### src/rtl/lcd_pkg.sv
// ----------------------------------------------------------------------------
// lcd_pkg
//   Shared types and constants for the LCD command scheduler:
//   - lcd_state_e : scheduler FSM state encoding
//   - LCD_INIT_ROM: HD44780 init sequence (8-bit/2-line, display on,
//                   entry mode increment, clear)
//   - RS_CMD/RS_DATA: register-select values seen by the byte writer
// ----------------------------------------------------------------------------
package lcd_pkg;

    typedef enum logic [2:0] {
        StPwrup     = 3'd0,
        StInitIssue = 3'd1,
        StInitWait  = 3'd2,
        StIdle      = 3'd3,
        StIssue     = 3'd4,
        StWait      = 3'd5
    } lcd_state_e;

    localparam int unsigned LCD_INIT_LEN = 4;

    localparam logic [7:0] LCD_INIT_ROM [0:3] = '{8'h38, 8'h0C, 8'h06, 8'h01};

    // Index of the final init byte; reaching it ends the init phase.
    localparam logic [1:0] LCD_INIT_LAST = 2'(LCD_INIT_LEN - 1);

    localparam logic RS_CMD  = 1'b0;
    localparam logic RS_DATA = 1'b1;

endpackage

### src/rtl/lcd_rr_arbiter.sv
// ----------------------------------------------------------------------------
// lcd_rr_arbiter
//   Two-way round-robin grant. Purely combinational; the caller owns the
//   last-grant register and updates it when the grant is taken.
// Ports:
//   i_req0, i_req1  : pending requests
//   i_last_grant    : port that received the previous grant
//   o_grant_valid   : at least one request is pending
//   o_grant         : port to serve (0 or 1), meaningful when o_grant_valid
// ----------------------------------------------------------------------------
module lcd_rr_arbiter (
    input  logic i_req0,
    input  logic i_req1,
    input  logic i_last_grant,
    output logic o_grant_valid,
    output logic o_grant
);

    always_comb begin
        o_grant_valid = i_req0 | i_req1;
        if (i_req0 && i_req1) begin
            // Contention: hand the byte to whoever was not served last.
            o_grant = ~i_last_grant;
        end else begin
            o_grant = i_req1;
        end
    end

endmodule

### src/rtl/lcd_cmd_scheduler.sv
// ----------------------------------------------------------------------------
// lcd_cmd_scheduler
//   Front end for an HD44780-style byte writer (start/done handshake).
//   After reset it waits out LCD power-up, replays the init ROM, then
//   round-robin arbitrates two requesters, issuing one byte at a time and
//   acknowledging the owning requester when the writer reports done (or
//   when the write times out).
// Parameters:
//   POWERUP_CYCLES : clocks waited after reset before the first init byte
//   TIMEOUT_CYCLES : clocks from wr_start to forced completion; 0 disables
//   CNT_W          : width of the shared wait/timeout counter
// Ports:
//   i_clk, i_reset                : clock, async active-low reset
//   i_reqN / i_reqN_rs / _data    : requester N level request, RS, byte
//   o_ackN                        : 1-cycle completion pulse to requester N
//   o_wr_start/o_wr_rs/o_wr_data  : start pulse and operands to the writer
//   i_wr_done                     : writer completion pulse
//   o_init_done                   : init ROM has completed
//   o_busy                        : write outstanding, pending, or init running
//   o_err                         : sticky timeout flag
// ----------------------------------------------------------------------------
module lcd_cmd_scheduler
    import lcd_pkg::*;
#(
    parameter int unsigned POWERUP_CYCLES = 750000,
    parameter int unsigned TIMEOUT_CYCLES = 65535,
    parameter int unsigned CNT_W          = 20
) (
    input  logic       i_clk,
    input  logic       i_reset,
    input  logic       i_req0,
    input  logic       i_req0_rs,
    input  logic [7:0] i_req0_data,
    output logic       o_ack0,
    input  logic       i_req1,
    input  logic       i_req1_rs,
    input  logic [7:0] i_req1_data,
    output logic       o_ack1,
    output logic       o_wr_start,
    output logic       o_wr_rs,
    output logic [7:0] o_wr_data,
    input  logic       i_wr_done,
    output logic       o_init_done,
    output logic       o_busy,
    output logic       o_err
);

    localparam logic [CNT_W-1:0] PWRUP_LAST =
        (POWERUP_CYCLES == 0) ? '0 : CNT_W'(POWERUP_CYCLES - 1);
    // Counter is 0 in the cycle wr_start is visible, so expiry is detected
    // one count early to land the ack exactly TIMEOUT_CYCLES after start.
    localparam logic [CNT_W-1:0] TIMEOUT_LAST =
        (TIMEOUT_CYCLES == 0) ? '0 : CNT_W'(TIMEOUT_CYCLES - 1);

    lcd_state_e       r_state,      w_state_d;
    logic [CNT_W-1:0] r_cnt,        w_cnt_d;
    logic [1:0]       r_rom_idx,    w_rom_idx_d;
    logic             r_last_grant, w_last_grant_d;
    logic             r_wr_start,   w_wr_start_d;
    logic             r_wr_rs,      w_wr_rs_d;
    logic [7:0]       r_wr_data,    w_wr_data_d;
    logic             r_ack0,       w_ack0_d;
    logic             r_ack1,       w_ack1_d;
    logic             r_init_done,  w_init_done_d;
    logic             r_err,        w_err_d;

    logic             w_grant_valid;
    logic             w_grant;
    logic [CNT_W-1:0] w_cnt_inc;
    logic             w_timeout;

    lcd_rr_arbiter u_arb (
        .i_req0        (i_req0),
        .i_req1        (i_req1),
        .i_last_grant  (r_last_grant),
        .o_grant_valid (w_grant_valid),
        .o_grant       (w_grant)
    );

    // Saturating increment: the counter never wraps back to a small value.
    assign w_cnt_inc = (&r_cnt) ? r_cnt : r_cnt + 1'b1;
    assign w_timeout = (TIMEOUT_CYCLES != 0) && (r_cnt >= TIMEOUT_LAST);

    always_ff @(posedge i_clk or negedge i_reset) begin
        if (!i_reset) begin
            r_state      <= StPwrup;
            r_cnt        <= '0;
            r_rom_idx    <= '0;
            r_last_grant <= 1'b1;
            r_wr_start   <= 1'b0;
            r_wr_rs      <= 1'b0;
            r_wr_data    <= '0;
            r_ack0       <= 1'b0;
            r_ack1       <= 1'b0;
            r_init_done  <= 1'b0;
            r_err        <= 1'b0;
        end else begin
            r_state      <= w_state_d;
            r_cnt        <= w_cnt_d;
            r_rom_idx    <= w_rom_idx_d;
            r_last_grant <= w_last_grant_d;
            r_wr_start   <= w_wr_start_d;
            r_wr_rs      <= w_wr_rs_d;
            r_wr_data    <= w_wr_data_d;
            r_ack0       <= w_ack0_d;
            r_ack1       <= w_ack1_d;
            r_init_done  <= w_init_done_d;
            r_err        <= w_err_d;
        end
    end

    always_comb begin
        w_state_d      = r_state;
        w_cnt_d        = r_cnt;
        w_rom_idx_d    = r_rom_idx;
        w_last_grant_d = r_last_grant;
        w_wr_start_d   = 1'b0;
        w_wr_rs_d      = r_wr_rs;
        w_wr_data_d    = r_wr_data;
        w_ack0_d       = 1'b0;
        w_ack1_d       = 1'b0;
        w_init_done_d  = r_init_done;
        w_err_d        = r_err;

        unique case (r_state)
            StPwrup: begin
                if (r_cnt >= PWRUP_LAST) begin
                    w_state_d = StInitIssue;
                end else begin
                    w_cnt_d = w_cnt_inc;
                end
            end

            StInitIssue: begin
                w_wr_rs_d    = RS_CMD;
                w_wr_data_d  = LCD_INIT_ROM[r_rom_idx];
                w_wr_start_d = 1'b1;
                w_cnt_d      = '0;
                w_state_d    = StInitWait;
            end

            StInitWait: begin
                w_cnt_d = w_cnt_inc;
                // A done arriving together with expiry wins: no error.
                if (i_wr_done || w_timeout) begin
                    if (!i_wr_done) begin
                        w_err_d = 1'b1;
                    end
                    if (r_rom_idx == LCD_INIT_LAST) begin
                        w_init_done_d = 1'b1;
                        w_state_d     = StIdle;
                    end else begin
                        w_rom_idx_d = r_rom_idx + 2'd1;
                        w_state_d   = StInitIssue;
                    end
                end
            end

            StIdle: begin
                if (w_grant_valid) begin
                    w_last_grant_d = w_grant;
                    w_wr_rs_d      = w_grant ? i_req1_rs   : i_req0_rs;
                    w_wr_data_d    = w_grant ? i_req1_data : i_req0_data;
                    w_state_d      = StIssue;
                end
            end

            StIssue: begin
                w_wr_start_d = 1'b1;
                w_cnt_d      = '0;
                w_state_d    = StWait;
            end

            StWait: begin
                w_cnt_d = w_cnt_inc;
                if (i_wr_done || w_timeout) begin
                    if (!i_wr_done) begin
                        w_err_d = 1'b1;
                    end
                    // r_last_grant still names the owner of the byte in flight.
                    w_ack0_d  = ~r_last_grant;
                    w_ack1_d  = r_last_grant;
                    w_state_d = StIdle;
                end
            end

            default: begin
                w_state_d = StPwrup;
            end
        endcase
    end

    assign o_wr_start  = r_wr_start;
    assign o_wr_rs     = r_wr_rs;
    assign o_wr_data   = r_wr_data;
    assign o_ack0      = r_ack0;
    assign o_ack1      = r_ack1;
    assign o_init_done = r_init_done;
    assign o_err       = r_err;
    // Idle with a request pending is about to grant, so it still counts as busy.
    assign o_busy      = !((r_state == StIdle) && !i_req0 && !i_req1);

endmodule

### config.mk
export PLATFORM = asap7
export DESIGN_NAME = lcd_cmd_scheduler
export DESIGN_NICKNAME = d
export VERILOG_FILES = /design/src/rtl/lcd_pkg.sv /design/src/rtl/lcd_rr_arbiter.sv /design/src/rtl/lcd_cmd_scheduler.sv
export SDC_FILE = /design/constraint.sdc
export NUM_CORES = 1
export LEC_CHECK = 0
export BUFFER_PORTS_ARGS = -buffer_cell BUFx2_ASAP7_75t_R
export CAP_MARGIN = 0
export CORE_ASPECT_RATIO = 1.2
export CORE_UTILIZATION = 45
export CORNER = BC
export CTS_CLUSTER_DIAMETER = 20
export CTS_CLUSTER_SIZE = 16
export DETAILED_ROUTE_END_ITERATION = 12
export PLACE_DENSITY = 0.68
export SYNTH_ARGS = -nofsm -noshare
export SYNTH_HDL_FRONTEND = slang
export SYNTH_HIERARCHICAL = 1
export SYNTH_MINIMUM_KEEP_SIZE = 0
export SYNTH_SLANG_ARGS = --single-unit
### constraint.sdc
# times in ps, capacitances in fF
create_clock -name i_clk -period 320 [get_ports i_clk]
set_input_delay 64 -clock i_clk [delete_from_list [all_inputs] [get_ports i_clk]]
set_output_delay 64 -clock i_clk [all_outputs]
set_load 5 [all_outputs]
==> impl_metrics.ini <==
[outcome]
status = completed

[drt]
routed_via_density = 6.70
drt.antenna.violating_nets = 0
dr.pass1.iters = 4
routed_wl_um = 732
wl_per_cell_um = 1.69
drtIter0Drc = 100
drcViolationCount = 0
vias = 2896

[power]
vdd_drop_max_uv = 5690
finalPower_mw = 0.842
p_per_area_nw_per_um2 = 19000
p_leak_nw = 22.1

[floorplanning]
fp.dieH_um = 12.2
ios = 38
die_x_um = 10.5
dieArea_um2 = 128
core_um2 = 84.2
num_rows = 37
initial_core_util_pct = 46.2

[clocking]
clockBufferDepth = 2
root_buffer = BUFx2
cts_tree = built
postCtsHoldBufs = 0
clk_latency_ps = 40
cts_setup_buffers = 0
post_cts_resized = 0
clock_sinks = 40
cts_made_buffers = 5
htree_num_levels = 2
cts.clk_slew.worst_paths_ps = 28

[critical_path]
crit_path_end_kind = register
critPathKind = register to register
crit_arrival_ps = 310
critPathLaunchType = register
r2r-end = r_cnt[12]$_DFFE_PN0P_
rr_worst_depth = 6
crit_required_ps = 346
rrSetupSlack_ps = 35
crit_fanout = 18
rr_startpoint = r_cnt[1]$_DFFE_PN0P_

[sta]
clock.fmax_mhz = 3510
final_max_slew_viol_count = 0
fin_crit_sh_pct = 89.0
layout_min_cycle_time_ps = 285
setup_violations = 0
rsz0062_at_grt = false
final-hold-violation-count = 0
tightestPinTransition_ps = 137
tns_ps = 0
clock_skew_ps = 4.12
slew_headroom_pct = 57.3
fin_ws_ps = 35.1
hold-worst-slack_ps = 37.6

[hold_path]
hold_path_class = register to register
min_from = o_init_done$_DFFE_PN0P_
hold_depth = 1
min_to = o_init_done$_DFFE_PN0P_

[finish]
final_cells = 432
multi_input_area_um2 = 19.7
drive_above_1_share_pct = 28.8
antennaDiodeCount = 0
final_cell_mix = BUFx2 (43), INVx1 (42), DFFASRHQNx1 (40), TIEHIx1 (40), AO21x1 (29)
synthToLayoutAreaGrowth_pct = 13.8
fin_area_um2 = 44.2
n_fill_cell = 464
nNetsFinal = 380
utilization_pct = 52.6
seqCellArea_um2 = 15.2
mostFrequentLayoutCell = BUFx2

[grt]
grt_pass1_wl_um = 1230
track_usage_pct = 7.27
grt_pass1_vias = 2691
grt_start_max_net_pins = 41
overflow = 0

[synthesis]
yosysWarnings = 33
async_flop_share_pct = 100
synthFlopType = DFFASRHQNx1
synth-seq-area-share_pct = 39.0
netlist.area_leader.share_pct = 39.0
syn_area_um2 = 38.9
synth_seq_cells = 40
yosysTopAreaCell = DFFASRHQNx1
yosysUniqueCellTypes = 38
syn_area_per_cell_um2 = 0.132
synth_cells = 295
synthTopCellsByArea = DFFASRHQNx1 (39%), AO21x1 (6.5%), INVx1 (4.7%)

[placed_design]
numPortBuffers = 37
gp_congestion = 0.548
place_ws_ps = 40.7
dpl_cell_area_um2 = 43.5
dp_cells = 424
dp_hpwl_um = 543

[flow_run]
drv_cap = 0
-- synthesized netlist by cell type, types with 4 or more instances --
cell         number
BUFx2            14
OA21x2           10
AO21x1           29
NOR2x1            7
OAI21x1           6
AND3x1           10
DFFASRHQNx1      40
OR3x1            15
BUFx6f            4
AND2x2           11
OR5x1             7
INVx1            42
OR2x2             8
NAND2x1          16
OA211x2           8
OAI22x1           7
AOI21x1          12
OR3x4             5
OR4x1            11
-- registers in the layout (all words and copies together), names as in the netlist --
register,cells
o_ack1,1
o_err,1
r_last_grant,1
o_ack0,1
o_init_done,1
o_wr_rs,1
o_wr_start,1
o_wr_data,8
r_rom_idx,2
r_cnt,20
r_state,3
-- where the power goes --
| part | internal (mW) | leakage (nW) | total (mW) | switching, mW |
|---|---|---|---|---|
| clock network | 0.0479 | 0.538 | 0.111 | 0.0628 |
| logic | 0.199 | 17.3 | 0.474 | 0.275 |
| registers | 0.205 | 4.31 | 0.258 | 0.0528 |
-- logic make-up (layout without fill, tap and decap cells) --
logic type / count (synthesis) / count (layout) / synth area share (%)
AND/OR/NAND/NOR: 103 / 103 / 25.6
AO/OA/AOI/OAI: 83 / 83 / 24.1
buffers and inverters: 66 / 90 / 10.3
flip-flops: 40 / 40 / 39.0
XOR/XNOR: 2 / 2 / 0.825
other: 1 / 40 / 0.112
-- final cells by class --
class                   count  area share, %
multi-input cells         188           44.4
flip-flops and latches     40           34.3
inverters                  43           4.28
well taps                  74           4.88
clock buffers               7           1.52
repair buffers             39           6.49
clock inverters             1          0.165
tie cells                  40           3.96
-- worst max-delay path, cell delays in order (launching register included) --
cell and delay [ps]:
DFFASRHQNx1 64, OR4x1 48, OR4x1 47, OA31x2 24, AO21x2 32, OA211x2 41, OAI22x1 10
-- metal layers --
metal	GRT usage, %	wire (µm)	vias up
M7	0	0	-
M6	0	0	0
M5	2.53	22	0
M4	1.89	43	28
M3	16.1	392	128
M2	14.7	273	1628
M1	-	-	1112
-- worst max path at each step --
stage          cells past startpoint                  from                     to  slack [ps]
6_report                           6  r_cnt[1]$_DFFE_PN0P_  r_cnt[12]$_DFFE_PN0P_          35
5_1_grt                            6  r_cnt[1]$_DFFE_PN0P_  r_cnt[12]$_DFFE_PN0P_          27
4_1_cts                            6  r_cnt[1]$_DFFE_PN0P_  r_cnt[12]$_DFFE_PN0P_          36
3_5_place_dp                       6  r_cnt[1]$_DFFE_PN0P_  r_cnt[12]$_DFFE_PN0P_          41
3_3_place_gp                       6  r_cnt[1]$_DFFE_PN0P_  r_cnt[12]$_DFFE_PN0P_          44
2_1_floorplan                      8  r_cnt[0]$_DFFE_PN0P_  r_cnt[12]$_DFFE_PN0P_          75
(Power assumes the default switching activity.)
